`config.mk`:
```
export PLATFORM = asap7
export DESIGN_NAME = fetch_unit_flat
export DESIGN_NICKNAME = d
export VERILOG_FILES = /design/src/rtl/fetch_unit_pkg.sv /design/src/rtl/fetch_unit_if.sv /design/src/rtl/fetch_unit.sv /design/src/flat_wrapper.sv
export SDC_FILE = /design/constraint.sdc
export NUM_CORES = 1
export LEC_CHECK = 0
export ABC_AREA = 1
export BUFFER_PORTS_ARGS = -buffer_cell BUFx2_ASAP7_75t_R
export CAP_MARGIN = 15
export CORE_UTILIZATION = 45
export CORNER = TC
export DETAILED_ROUTE_END_ITERATION = 8
export GPL_TIMING_DRIVEN = 1
export PLACE_DENSITY = 0.72
export SLEW_MARGIN = 20
export SYNTH_ARGS = -nofsm -noshare
export SYNTH_HDL_FRONTEND = slang
export SYNTH_SLANG_ARGS = --single-unit
export TNS_END_PERCENT = 50
```
`constraint.sdc`:
```
# times in ps, capacitances in fF
create_clock -name clk -period 440 [get_ports clk]
set_input_delay 22 -clock clk [delete_from_list [all_inputs] [get_ports clk]]
set_output_delay 22 -clock clk [all_outputs]
set_load 1 [all_outputs]
```
`src/rtl/fetch_unit_pkg.sv`:
```
// fetch_unit_pkg: shared definitions for the instruction fetch engine.
//   fetch_state_t   - fetch FSM state encoding
//   *_DEFAULT       - default address/data widths and request timeout
package fetch_unit_pkg;

  localparam int unsigned ADDR_W_DEFAULT  = 16;
  localparam int unsigned DATA_W_DEFAULT  = 16;
  localparam int unsigned TIMEOUT_DEFAULT = 255;

  typedef enum logic [2:0] {
    IDLE,
    REQ,
    HOLD,
    DRAIN,
    REDIR,
    ERR
  } fetch_state_t;

endpackage

```
`src/rtl/fetch_unit_if.sv`:
```
// fetch_unit_if: instruction-memory read bus.
//   mem_addr   - read address (fetch -> memory)
//   mem_rd_req - read request (fetch -> memory)
//   mem_rd_ack - read acknowledge, qualifies mem_rdata (memory -> fetch)
//   mem_rdata  - read data (memory -> fetch)
// Modports: master = fetch engine, slave = instruction memory.
interface fetch_unit_if
  import fetch_unit_pkg::*;
#(
  parameter int unsigned ADDR_W = ADDR_W_DEFAULT,
  parameter int unsigned DATA_W = DATA_W_DEFAULT
);

  logic [ADDR_W-1:0] mem_addr;
  logic              mem_rd_req;
  logic              mem_rd_ack;
  logic [DATA_W-1:0] mem_rdata;

  modport master (
    output mem_addr,
    output mem_rd_req,
    input  mem_rd_ack,
    input  mem_rdata
  );

  modport slave (
    input  mem_addr,
    input  mem_rd_req,
    output mem_rd_ack,
    output mem_rdata
  );

endinterface

```
`src/rtl/fetch_unit.sv`:
```
// fetch_unit: instruction fetch engine.
// Reads pc_in, issues a word read over the memory req/ack bus, captures the
// returned word into the instruction register and presents it to the
// decoder over ir_valid/ir_ready. Branch flushes discard in-flight data and
// restart fetching from the redirected PC.
// Ports:
//   clk, rst     - clock, asynchronous active-low reset
//   run          - level, allows new fetches
//   pc_in        - current program counter
//   pc_enable    - combinational PC advance strobe (ack accepted in REQ)
//   flush        - one-cycle redirect pulse from the control unit
//   mem          - instruction memory read bus (fetch_unit_if.master)
//   ir_out       - instruction register
//   ir_valid     - ir_out holds an unconsumed instruction
//   ir_ready     - decoder accepts ir_out
//   fetch_err    - sticky request timeout error
// Build option: define FETCH_TIMEOUT_EN to enable the request timeout
// counter and the ERR state; otherwise fetch_err is tied low.
module fetch_unit
  import fetch_unit_pkg::*;
#(
  parameter int unsigned ADDR_W  = ADDR_W_DEFAULT,
  parameter int unsigned DATA_W  = DATA_W_DEFAULT,
  parameter int unsigned TIMEOUT = TIMEOUT_DEFAULT
) (
  input  logic              clk,
  input  logic              rst,
  input  logic              run,
  input  logic [ADDR_W-1:0] pc_in,
  output logic              pc_enable,
  input  logic              flush,
  fetch_unit_if.master      mem,
  output logic [DATA_W-1:0] ir_out,
  output logic              ir_valid,
  input  logic              ir_ready,
  output logic              fetch_err
);

  fetch_state_t state;
  logic         waiting;
  logic         wait_expired;

  // A request is outstanding in REQ and in DRAIN (flushed but not yet acked).
  assign waiting = (state == REQ) || (state == DRAIN);

  // The PC advances only when a non-flushed ack is accepted in REQ.
  assign pc_enable = (state == REQ) && mem.mem_rd_ack && !flush;

`ifdef FETCH_TIMEOUT_EN
  localparam logic [7:0] LAST_WAIT = 8'(TIMEOUT - 1);

  logic [7:0] wait_cnt;

  // Counts completed wait cycles of the current request; zero outside
  // REQ/DRAIN so every entry into REQ starts from zero.
  always_ff @(posedge clk or negedge rst) begin
    if (!rst) begin
      wait_cnt <= '0;
    end else if (waiting && !mem.mem_rd_ack) begin
      if (wait_cnt != '1) wait_cnt <= wait_cnt + 8'd1;
    end else begin
      wait_cnt <= '0;
    end
  end

  assign wait_expired = (wait_cnt == LAST_WAIT);

  always_ff @(posedge clk or negedge rst) begin
    if (!rst) begin
      fetch_err <= 1'b0;
    end else if (waiting && !mem.mem_rd_ack && wait_expired) begin
      fetch_err <= 1'b1;
    end
  end
`else
  assign wait_expired = 1'b0;
  assign fetch_err    = 1'b0;
`endif

  always_ff @(posedge clk or negedge rst) begin
    if (!rst) begin
      state          <= IDLE;
      mem.mem_addr   <= '0;
      mem.mem_rd_req <= 1'b0;
      ir_out         <= '0;
      ir_valid       <= 1'b0;
    end else begin
      case (state)
        IDLE: begin
          if (run) begin
            state          <= REQ;
            mem.mem_addr   <= pc_in;
            mem.mem_rd_req <= 1'b1;
          end
        end
        REQ: begin
          if (mem.mem_rd_ack) begin
            mem.mem_rd_req <= 1'b0;
            if (flush) begin
              state <= REDIR;
            end else begin
              state    <= HOLD;
              ir_out   <= mem.mem_rdata;
              ir_valid <= 1'b1;
            end
          end else if (wait_expired) begin
            mem.mem_rd_req <= 1'b0;
            state          <= ERR;
          end else if (flush) begin
            // Request stays asserted; the ack is awaited and discarded.
            state <= DRAIN;
          end
        end
        DRAIN: begin
          if (mem.mem_rd_ack) begin
            mem.mem_rd_req <= 1'b0;
            state          <= REDIR;
          end else if (wait_expired) begin
            mem.mem_rd_req <= 1'b0;
            state          <= ERR;
          end
        end
        REDIR: begin
          state          <= REQ;
          mem.mem_addr   <= pc_in;
          mem.mem_rd_req <= 1'b1;
        end
        HOLD: begin
          if (flush) begin
            ir_valid <= 1'b0;
            state    <= REDIR;
          end else if (ir_ready) begin
            ir_valid <= 1'b0;
            if (run) begin
              state          <= REQ;
              mem.mem_addr   <= pc_in;
              mem.mem_rd_req <= 1'b1;
            end else begin
              state <= IDLE;
            end
          end
        end
        ERR: begin
          state <= ERR;
        end
        default: begin
          state <= IDLE;
        end
      endcase
    end
  end

endmodule

```
`src/flat_wrapper.sv`:
```
// flat-port wrapper written by rule: the top's interface ports become plain ports
module fetch_unit_flat import fetch_unit_pkg::*;
#(
  parameter int unsigned ADDR_W  = ADDR_W_DEFAULT,
  parameter int unsigned DATA_W  = DATA_W_DEFAULT,
  parameter int unsigned TIMEOUT = TIMEOUT_DEFAULT
)
  (clk, rst, run, pc_in, pc_enable, flush, ir_out, ir_valid, ir_ready, fetch_err, mem_mem_addr, mem_mem_rd_req, mem_mem_rd_ack, mem_mem_rdata);
  fetch_unit_if #(.ADDR_W(ADDR_W), .DATA_W(DATA_W)) mem_i ();
  input  logic clk;
  input  logic rst;
  input  logic run;
  input  logic [ADDR_W-1:0] pc_in;
  output logic pc_enable;
  input  logic flush;
  output logic [DATA_W-1:0] ir_out;
  output logic ir_valid;
  input  logic ir_ready;
  output logic fetch_err;
  output wire logic [$bits(mem_i.mem_addr)-1:0] mem_mem_addr;
  output wire logic [$bits(mem_i.mem_rd_req)-1:0] mem_mem_rd_req;
  input wire logic [$bits(mem_i.mem_rd_ack)-1:0] mem_mem_rd_ack;
  input wire logic [$bits(mem_i.mem_rdata)-1:0] mem_mem_rdata;
  assign mem_mem_addr = mem_i.mem_addr;
  assign mem_mem_rd_req = mem_i.mem_rd_req;
  assign mem_i.mem_rd_ack = mem_mem_rd_ack;
  assign mem_i.mem_rdata = mem_mem_rdata;
  fetch_unit #(.ADDR_W(ADDR_W), .DATA_W(DATA_W), .TIMEOUT(TIMEOUT)) u_core (.clk(clk), .rst(rst), .run(run), .pc_in(pc_in), .pc_enable(pc_enable), .flush(flush), .mem(mem_i), .ir_out(ir_out), .ir_valid(ir_valid), .ir_ready(ir_ready), .fetch_err(fetch_err));
endmodule
```
==> results.md, run 1 <==
* Status: finished clean
* Lkg Pwr at 27.1 nW
* Worst relative slew slack at 46.6%
* Pre-CTS setup slack at 136 ps
* TritonCTS clock tree: built
* Max Root-Sink Buffers at 2
* Final nets at 401
* CORE AREA at 67.8 um^2
* Setup TNS at 0 ps
* DRT iter0 DRCs at 52
* Port buffer count at 72
* I/O pins at 74
* Share of cells above drive strength 1 at 41.2%
* Post-Route Utilization at 62.8%
* HPWL Detailed at 417 um
* Synth warn at 1
* Register area share after synthesis at 43.8%
* Final Hold Fails at 0
* Total area of sequential cells at 14.0 um^2
* Mapped Cells at 225
* Initial Util at 47.2%
* Largest net degree at the start of global routing at 38
* Global-route wire length before repair at 959 um
* Post-DR wirelength/cell at 1.32 um
* Area contributors post-synth: DFFASRHQNx1, NAND3x1, NAND2x1
* Flops & latches, synth at 37
* Width of the chip at 10.4 um
* Clock transition at path regs at 34 ps
* Diodes inserted at 0
* CP startpoint kind: flop
* Maximum vdd ir drop at 2770 uV
* Final setup fails at 0
* H-Tree Depth at 2
* Post-CTS Setup Repair Bufs at 0
* Chip height at 10.4 um
* GRT Overall Usage at 6.72%
* Die footprint at 109 um^2
* Vias at 2222
* Worst EP required at 418 ps
* Max-cap violation count at 0
* Post-Place Cells at 382
* Syn_area_per_cell at 0.142 um^2
* Skew final at 3.18 ps
* Overflow after GRT at 0
* RSZ-0062 raised after global routing: false
* PostCTS Resize Cnt at 0
* DR vias/cell at 5.24
* Final period utilization at 73.4%
* Yosys top cell area share at 43.8%
* Layout fillers at 386
* Area Growth Syn to Fin at 33.2%
* Worst min-delay path class: input pin to flop
* # DRC at 0
* Final Critical Period at 323 ps
* Clk sinks at 37
* Tot Pwr at 0.567 mW
* Ys flop type: DFFASRHQNx1
* Arrival @ worst endpoint at 301 ps
* Cell Count, Final, Fillers Out at 424
* Async SR Flop Fraction at 100%
* Root Buffer Master: BUFx2
* Total CTS buffers at 5
* Antenna viol nets, final at 0
* Final slew viol count at 0
* Drt first pass iters at 3
* Worst Path Class, Setup: flop to primary output
* Synth area leader: DFFASRHQNx1
* Routed WL at 560 um
* Vias in the first global route at 2227
* Final setup margin at 117 ps
* Skew-Pair Late Insertion Delay at 51 ps
* Gpl congestion at 0.503
* Fmax at 3100 MHz
* Setup crit end kind: primary output
* Mapped Area at 32.0 um^2
* Synth unique cells at 26
* PwrDens at 13300 nW/um^2
* Least-Margin Pin Slew at 171 ps
* Max FO, Critical Path at 17
* Multi-input logic area at 14.1 um^2
* Core Rows at 30
-- what timing repair did --
item | 4_1_cts | 5_1_grt
endpoints found under the hold margin | 62 | 1
setup endpoints to repair | 0 | 0
hold buffers | 33 | 1
-- registers in the layout, indices dropped and copies added (netlist names) --
signal,cells
u_core.ir_out,16
u_core.mem.mem_addr,16
u_core.state,3
u_core.ir_valid,1
u_core.mem.mem_rd_req,1
-- power breakdown --
part / leakage (nW) / total, mW / internal (mW) / switching, mW
combinational: 19.7 / 0.290 / 0.144 / 0.147
clock: 1.02 / 0.0647 / 0.0328 / 0.0319
sequential: 6.34 / 0.212 / 0.168 / 0.0438
-- synth_stat cells, types with 2 or more instances --
master	number
BUFx4f	2
INVx1	41
NOR2x1	15
NAND3x1	18
AO21x2	12
AOI22x1	3
NOR2x2	12
NAND2x1	30
AO21x1	22
NAND2x2	2
BUFx6f	4
OAI21x1	6
BUFx3	5
INVx3	3
DFFASRHQNx1	37
BUFx2	2
AND3x1	2
-- worst max-delay path, cell delays in order (launching register included) --
cell and delay, ps:
DFFASRHQNx1 104, INVx5 18, NAND2x2 19, INVx3 13, NAND2x2 16, NOR2x2 36, BUFx2 37
-- per-stage QoR --
| stage | hold WS [ps] | area (um^2) |
|---|---|---|
| after floorplan | 0.837 | 33.6 |
| after global placement | 47.2 | 39.3 |
| after detailed placement | 47.2 | 39.3 |
| after CTS | 0.537 | 42.5 |
| after global routing | 0.0289 | 42.6 |
| final | 3.63 | 42.6 |
-- routing by layer --
layer,global-route usage [%],wire (um),share of wire (%),vias to the layer above
M3,13.0,267,48,106
M4,2.22,39,7.0,48
M5,3.88,48,8.6,0
M1,-,-,-,922
M2,14.0,205,37,1146
M6,0,0,0,0
M7,0,0,0,-
-- layout by cell type (no fill, tap or decap), types with 6 or more instances in the layout --
cell type,netlist,layout
BUFx2,2,112
DFFASRHQNx1,37,37
NOR2x1,15,15
AO21x1,22,22
NOR2x2,12,12
TIEHIx1,1,37
INVx1,41,41
OAI21x1,6,6
NAND3x1,18,18
NAND2x1,30,30
AO21x2,12,12
-- worst paths after layout --
| path | slack, ps | startpoint | cells past startpoint | to |
|---|---|---|---|---|
| min | 4 | mem_mem_rdata[13] | 3 | u_core.ir_out[13]$_DFFE_PN0P_ |
| max | 117 | u_core.state[0]$_DFFE_PN0P_ | 6 | pc_enable |
| max reg2reg | 128 | u_core.state[0]$_DFFE_PN0P_ | 8 | u_core.ir_out[14]$_DFFE_PN0P_ |
| min in group asynchronous | 6 | rst | 2 | u_core.mem.mem_addr[6]$_DFFE_PN0P_ |
| min reg2reg | 66 | u_core.mem.mem_addr[6]$_DFFE_PN0P_ | 2 | u_core.mem.mem_addr[6]$_DFFE_PN0P_ |
| max in group asynchronous | 390 | rst | 2 | u_core.state[0]$_DFFE_PN0P_ |
-- cell type report --
type | count | area share (%)
multi-input combinational | 127 | 33.1
clock buffer | 8 | 1.98
tie | 38 | 3.90
sequential | 37 | 32.9
inverter | 45 | 4.96
timing repair buffer | 109 | 19.0
tap | 60 | 4.11
-- kinds of logic after synthesis --
group / after synthesis / synth area share [%]
flip-flops: 37 / 43.8
other: 2 / 0.273
buffers and inverters: 59 / 11.8
AND/OR/NAND/NOR: 82 / 29.9
AO/OA/AOI/OAI: 45 / 14.2
Note: power is estimated with default switching activity, not from simulation.
==> run 2: changes to the inputs <==
==> constraint.sdc (replaced) <==
# times in ps, capacitances in fF
create_clock -name clk -period 310 [get_ports clk]
set_input_delay 15.5 -clock clk [delete_from_list [all_inputs] [get_ports clk]]
set_output_delay 15.5 -clock clk [all_outputs]
set_load 1 [all_outputs]
==> run 2 against run 1 <==
Compared with the run above:
- the flow now finishes with violations (hold timing)
- design area is 4.8% higher
- routed wire length rose by 7.0%
- utilization up 3.0 points
- critical path depth decreased by 1
- clock-buffer cell count is the same
- worst hold slack got worse by 3.9 ps
- cell count up 6.1%
- combinational power grew 48%
- sequential share of layout area down 1.5 points
- total power increased by 45%
- die area is the same
- largest cell class unchanged
- highest routed layer unchanged
==> results.md, run 2 (synthesis results as in run 1) <==
* Status: finished, violations left (was finished clean)
* Violated checks: hold timing
* Vias in the first global route at 2483 (was 2227)
* Die footprint at 109 um^2 (unchanged)
* Maximum vdd ir drop at 3700 uV (was 2770 uV)
* Worst relative slew slack at 47.4% (was 46.6%)
* Area Growth Syn to Fin at 39.6% (was 33.2%)
* CORE AREA at 67.8 um^2 (unchanged)
* Drt first pass iters at 3 (unchanged)
* Most frequent cells in the layout: BUFx2, INVx1, DFFASRHQNx1, TIEHIx1, NAND2x1 (unchanged)
* DR vias/cell at 5.30 (was 5.24)
* DRT iter0 DRCs at 33 (was 52)
* Worst Path Class, Setup: flop to primary output (unchanged)
* Clock transition at path regs at 35 ps (was 34 ps)
* Switching power at 0.322 mW (was 0.223 mW)
* PostCTS Resize Cnt at 0 (unchanged)
* Lkg Pwr at 29.3 nW (was 27.1 nW)
* Root Buffer Master: BUFx2 (unchanged)
* Layout fillers at 370 (was 386)
* Overflow after GRT at 0 (unchanged)
* Wl on M2 at 202 um (was 205 um)
* Most common cell after layout, fill and taps aside: BUFx2 (unchanged)
* TritonCTS clock tree: built (unchanged)
* M4 wire length at 48 um (was 39 um)
* Max FO, Critical Path at 10 (was 17)
* Final period utilization at 94.2%
* # DRC at 0 (unchanged)
* Final Critical Period at 292 ps
* Routed WL at 599 um (was 560 um)
* Final nets at 427 (was 401)
* Max-cap violation count at 0 (unchanged)
* RSZ-0062 raised after global routing: false (unchanged)
* Least-Margin Pin Slew at 168 ps (was 171 ps)
* Global-route wire length before repair at 1040 um (was 959 um)
* Cts-stage hold buffer count at 56 (was 33)
* Skew-Pair Late Insertion Delay at 51 ps (about the same)
* Core Rows at 30 (unchanged)
* Setup crit end kind: primary output (unchanged)
* Final slew viol count at 0 (unchanged)
* Tot Pwr at 0.820 mW (was 0.567 mW)
* WL M3 at 294 um (was 267 um)
* Total CTS buffers at 5 (unchanged)
* Final setup fails at 0 (unchanged)
* Skew final at 4.16 ps (was 3.18 ps)
* Int Power at 0.497 mW (was 0.345 mW)
* Combinational share of power at 52.4% (was 51.2%)
* Initial Util at 47.2% (unchanged)
* Diodes inserted at 0 (unchanged)
* Total area of sequential cells at 14.0 um^2 (unchanged)
* Fmax at 3420 MHz
* H-Tree Depth at 2 (unchanged)
* Chip height at 10.4 um (unchanged)
* Gpl congestion at 0.512 (was 0.503)
* CP startpoint kind: flop (unchanged)
* Share of cells above drive strength 1 at 45.1% (was 41.2%)
* Hold WS at -0.280 ps (was 3.63 ps)
* Pre-CTS setup slack at 35.1 ps (was 136 ps)
* Biggest regs: u_core.ir_out x16, u_core.mem.mem_addr x16, u_core.state x3 (unchanged)
* Vias at 2387 (was 2222)
* Post-DR wirelength/cell at 1.33 um (was 1.32 um)
* I/O pins at 74 (unchanged)
* Max Root-Sink Buffers at 2 (unchanged)
* Clk sinks at 37 (unchanged)
* Arrival @ worst endpoint at 277 ps (was 301 ps)
* Port buffer count at 72 (unchanged)
* GRT Overall Usage at 7.17% (was 6.72%)
* Worst EP required at 295 ps (was 418 ps)
* Sequential share of power at 36.3% (was 37.4%)
* Final Hold Fails at 1 (was 0)
* Post-Route Utilization at 65.8% (was 62.8%)
* Largest net degree at the start of global routing at 38 (unchanged)
* PwrDens at 18400 nW/um^2 (was 13300 nW/um^2)
* Antenna viol nets, final at 0 (unchanged)
* Post-CTS Setup Repair Bufs at 0 (unchanged)
* Multi-input logic area at 14.1 um^2 (unchanged)
* Worst min-delay path class: input pin to asynchronous set/reset pin (was input pin to flop)
* Net Sw Frac at 39.3% (was 39.2%)
* HPWL Detailed at 432 um (was 417 um)
* Final setup margin at 17.9 ps (was 117 ps)
* Clock power frac at 11.2% (was 11.4%)
* Setup TNS at 0 ps (unchanged)
* Width of the chip at 10.4 um (unchanged)
run 2: through the flow:
| stage | cells | area (um^2) |
|---|---|---|
| after global routing | 450 | 44.6 |
| final | 450 | 44.6 |
| after global placement | 384 | 39.6 |
| after CTS | 448 | 44.5 |
| after floorplan | 261 | 33.6 |
| after detailed placement | 384 | 39.6 |
run 2: power groups by stage:
stage               sequential, mW  combinational [mW]  clock (mW)
floorplan                    0.291               0.334           0
global placement             0.302               0.416           0
detailed placement           0.304               0.419           0
CTS                          0.298               0.432      0.0937
global route                 0.303               0.454      0.0978
finish                       0.298               0.430      0.0921
run 2: worst paths after layout:
kind	start	to	slack [ps]	depth (start not counted)
setup / recovery	u_core.state[2]$_DFFE_PN0P_	pc_enable	18	5
hold / removal	rst	u_core.mem.mem_addr[6]$_DFFE_PN0P_	-0.3	2
setup reg to reg	u_core.state[2]$_DFFE_PN0P_	u_core.ir_out[8]$_DFFE_PN0P_	27	7
hold reg to reg	u_core.mem.mem_addr[10]$_DFFE_PN0P_	u_core.mem.mem_addr[10]$_DFFE_PN0P_	65	2
max in group asynchronous	rst	u_core.state[0]$_DFFE_PN0P_	269	2
min in group clk	mem_mem_rd_ack	u_core.state[0]$_DFFE_PN0P_	0.5	4
run 2: critical path, stage by stage, from the launching register on:
cell and delay (ps):
DFFASRHQNx1 98, NAND2x2 36, INVx3 14, NAND2x2 16
NOR2x2 27, BUFx2 31
run 2: area by class of cell:
type	instances	area share, %
multi-input combinational	127	31.6
tap	60	3.92
timing repair buffer	135	22.7
tie	38	3.72
sequential	37	31.4
clock buffer	8	1.89
inverter	45	4.74
run 2: metal layers:
metal / part of all wire [%] / GRT usage (%) / vias up
M1: - / - / 974
M2: 34 / 14.1 / 1235
M3: 49 / 14.5 / 125
M4: 8.0 / 2.25 / 53
M5: 8.8 / 4.38 / 0
M6: 0 / 0 / 0
M7: 0 / 0 / -
==> run 3: changes to the inputs <==
--- a/config.mk
+++ b/config.mk
@@ -12,7 +12,7 @@
 export CORNER = TC
 export DETAILED_ROUTE_END_ITERATION = 8
 export GPL_TIMING_DRIVEN = 1
-export PLACE_DENSITY = 0.72
+export PLACE_DENSITY = 0.78
 export SLEW_MARGIN = 20
 export SYNTH_ARGS = -nofsm -noshare
 export SYNTH_HDL_FRONTEND = slang
==> run 3 against run 2 <==
Compared with the run above:
- highest routed layer unchanged
- the flow now finishes without violations
- fmax down 1.2%
- first-iteration DRC count up 120%
- clock skew up 0.81 ps
- die area unchanged
- setup slack worse by 3.5 ps
- clock-buffer cell count down 2
- worst hold slack better by 2.9 ps
==> results.md, run 3 (synthesis results as in run 1) <==
* Vias in the first global route at 2415 (was 2483)
* Share of cells above drive strength 1 at 44.6% (was 45.1%)
* Worst Path Class, Setup: flop to primary output (unchanged)
* Initial Util at 47.2% (unchanged)
* Worst relative slew slack at 49.8% (was 47.4%)
* Skew final at 4.97 ps (was 4.16 ps)
* Final nets at 425 (was 427)
* CORE AREA at 67.8 um^2 (unchanged)
* Global-route wire length before repair at 1060 um (was 1040 um)
* Antenna viol nets, final at 0 (unchanged)
* Fmax at 3380 MHz (was 3420 MHz)
* R2R Path Start: u_core.state[0]$_DFFE_PN0P_ (was u_core.state[2]$_DFFE_PN0P_)
* Worst reg-to-reg setup slack at 38 ps (was 27 ps)
* GRT Overall Usage at 7.47% (was 7.17%)
* TritonCTS clock tree: built (unchanged)
* Cell family with most CP delay: buffers and inverters (was flip-flops)
* Pre-CTS setup slack at 45.6 ps (was 35.1 ps)
* RSZ-0062 raised after global routing: false (unchanged)
* Final Critical Period at 296 ps (was 292 ps)
* Total CTS buffers at 5 (unchanged)
* Drt first pass iters at 3 (unchanged)
* Buf/Inv on CP at 4 (was 2)
* Final period utilization at 95.4% (was 94.2%)
* Final setup fails at 0 (unchanged)
* DRT iter0 DRCs at 73 (was 33)
* # DRC at 0 (unchanged)
* Routed WL at 630 um (was 599 um)
* Width of the chip at 10.4 um (unchanged)
* Clock transition at path regs at 32 ps (was 35 ps)
* Root Buffer Master: BUFx2 (unchanged)
* Skew-Pair Late Insertion Delay at 51 ps (about the same)
* Maximum vdd ir drop at 4120 uV (was 3700 uV)
* Worst R2R Path Depth at 7 (unchanged)
* Tot Pwr at 0.810 mW (was 0.820 mW)
* Die footprint at 109 um^2 (unchanged)
* Status: finished clean (was finished, violations left)
* Chip height at 10.4 um (unchanged)
* Most used cell, CP: NAND2x2 (unchanged)
* PostCTS Resize Cnt at 0 (unchanged)
* Most common cell after layout, fill and taps aside: BUFx2 (unchanged)
* Final setup margin at 14.4 ps (was 17.9 ps)
* Final Hold Fails at 0 (was 1)
* Most frequent cells in the layout: BUFx2, INVx1, DFFASRHQNx1, TIEHIx1, NAND2x1 (unchanged)
* Setup crit end kind: primary output (unchanged)
* Max Root-Sink Buffers at 2 (unchanged)
* DR vias/cell at 5.35 (was 5.30)
* Worst path max stage delay at 77 ps (was 98 ps)
* CP Cell Sequence: INVx5, NAND2x2, INVx3, NAND2x2, NOR2x2, BUFx3, BUFx2 (was NAND2x2, INVx3, NAND2x2, NOR2x2, BUFx2)
* Worst EP required at 295 ps (about the same)
* Worst min-delay path class: input pin to asynchronous set/reset pin (unchanged)
* Port buffer count at 72 (unchanged)
* H-Tree Depth at 2 (unchanged)
* Least-Margin Pin Slew at 161 ps (was 168 ps)
* Final slew viol count at 0 (unchanged)
* Max FO, Critical Path at 9 (was 10)
* Diodes inserted at 0 (unchanged)
* Biggest regs: u_core.ir_out x16, u_core.mem.mem_addr x16, u_core.state x3 (unchanged)
* Area Growth Syn to Fin at 38.6% (was 39.6%)
* Largest net degree at the start of global routing at 38 (unchanged)
* Core Rows at 30 (unchanged)
* Overflow after GRT at 0 (unchanged)
* Max-cap violation count at 0 (unchanged)
* PwrDens at 18300 nW/um^2 (was 18400 nW/um^2)
* Arrival @ worst endpoint at 280 ps (was 277 ps)
* HPWL Detailed at 460 um (was 432 um)
* Critical-path cell with the highest stage delay: DFFASRHQNx1 (unchanged)
* Gpl congestion at 0.505 (was 0.512)
* Clk sinks at 37 (unchanged)
* I/O pins at 74 (unchanged)
* Setup TNS at 0 ps (unchanged)
* FF-to-FF End: u_core.mem.mem_addr[4]$_DFFE_PN0P_ (was u_core.ir_out[8]$_DFFE_PN0P_)
* Hold WS at 2.59 ps (was -0.280 ps)
* Vias at 2386 (was 2387)
* Post-DR wirelength/cell at 1.41 um (was 1.33 um)
* Lkg Pwr at 29.2 nW (was 29.3 nW)
* CP startpoint kind: flop (unchanged)
-- run 3: cell types whose count changed in the layout (fill, tap and decap cells not counted) --
cell and delta:
BUFx2 -7, BUFx3 +4, BUFx6f -1
-- run 3: where the power goes --
part | internal [mW] | total, mW | switching, mW | leakage (nW)
Clock | 0.0300 | 0.0721 | 0.0421 | 0.648
Sequential | 0.239 | 0.292 | 0.0530 | 6.34
Combinational | 0.219 | 0.446 | 0.227 | 22.3
Total | 0.488 | 0.810 | 0.322 | 29.2
-- run 3: timing repair --
action,in CTS,in global routing
setup buffers,2,0
endpoints found under the setup margin,1,0
endpoints found under the hold margin,70,3
hold buffers,49,3
-- run 3: layer usage --
| layer | up-vias | wire, um | track usage, % |
|---|---|---|---|
| M1 | 968 | - | - |
| M2 | 1245 | 203 | 14.8 |
| M3 | 122 | 332 | 15.8 |
| M4 | 51 | 39 | 1.70 |
| M5 | 0 | 54 | 4.15 |
| M6 | 0 | 0 | 0 |
| M7 | - | 0 | 0 |
-- run 3: how the worst max path moves through the flow --
stage	cells past startpoint	from	to	slack (ps)
final	7	u_core.state[0]$_DFFE_PN0P_	pc_enable	14
after detailed placement	6	u_core.state[1]$_DFFE_PN0P_	u_core.mem.mem_addr[4]$_DFFE_PN0P_	46
after floorplan	7	u_core.state[1]$_DFFE_PN0P_	u_core.mem.mem_rd_req$_DFFE_PN0P_	57
after CTS	7	u_core.state[0]$_DFFE_PN0P_	pc_enable	13
after global placement	6	u_core.state[1]$_DFFE_PN0P_	u_core.mem.mem_addr[5]$_DFFE_PN0P_	50
after global routing	7	u_core.state[0]$_DFFE_PN0P_	pc_enable	4
-- run 3: through the flow --
step,instance area [um^2],util (%),cells
after floorplan,33.6,-,261
after global placement,39.8,58.7,386
after detailed placement,39.8,58.7,386
after CTS,44.1,65.1,443
after global routing,44.3,65.4,446
final,44.3,65.4,446
-- run 3: area by class of cell --
cell class | count | area, um^2
Clock buffer | 6 | 0.569
Inverter | 45 | 2.11
Timing Repair Buffer | 133 | 10.1
Multi-Input combinational cell | 127 | 14.1
Sequential cell | 37 | 14.0
Tap cell | 60 | 1.75
Tie cell | 38 | 1.66
Fill cell | 372 | 23.5
-- run 3: worst reg2reg max path, stage delays in order (launching register included) --
cell and delay [ps]:
DFFASRHQNx1 79, BUFx3 33, AND2x4 24, NAND2x1 16, AOI21x1 14, BUFx6f 35
AO21x1 42, NAND2x1 12
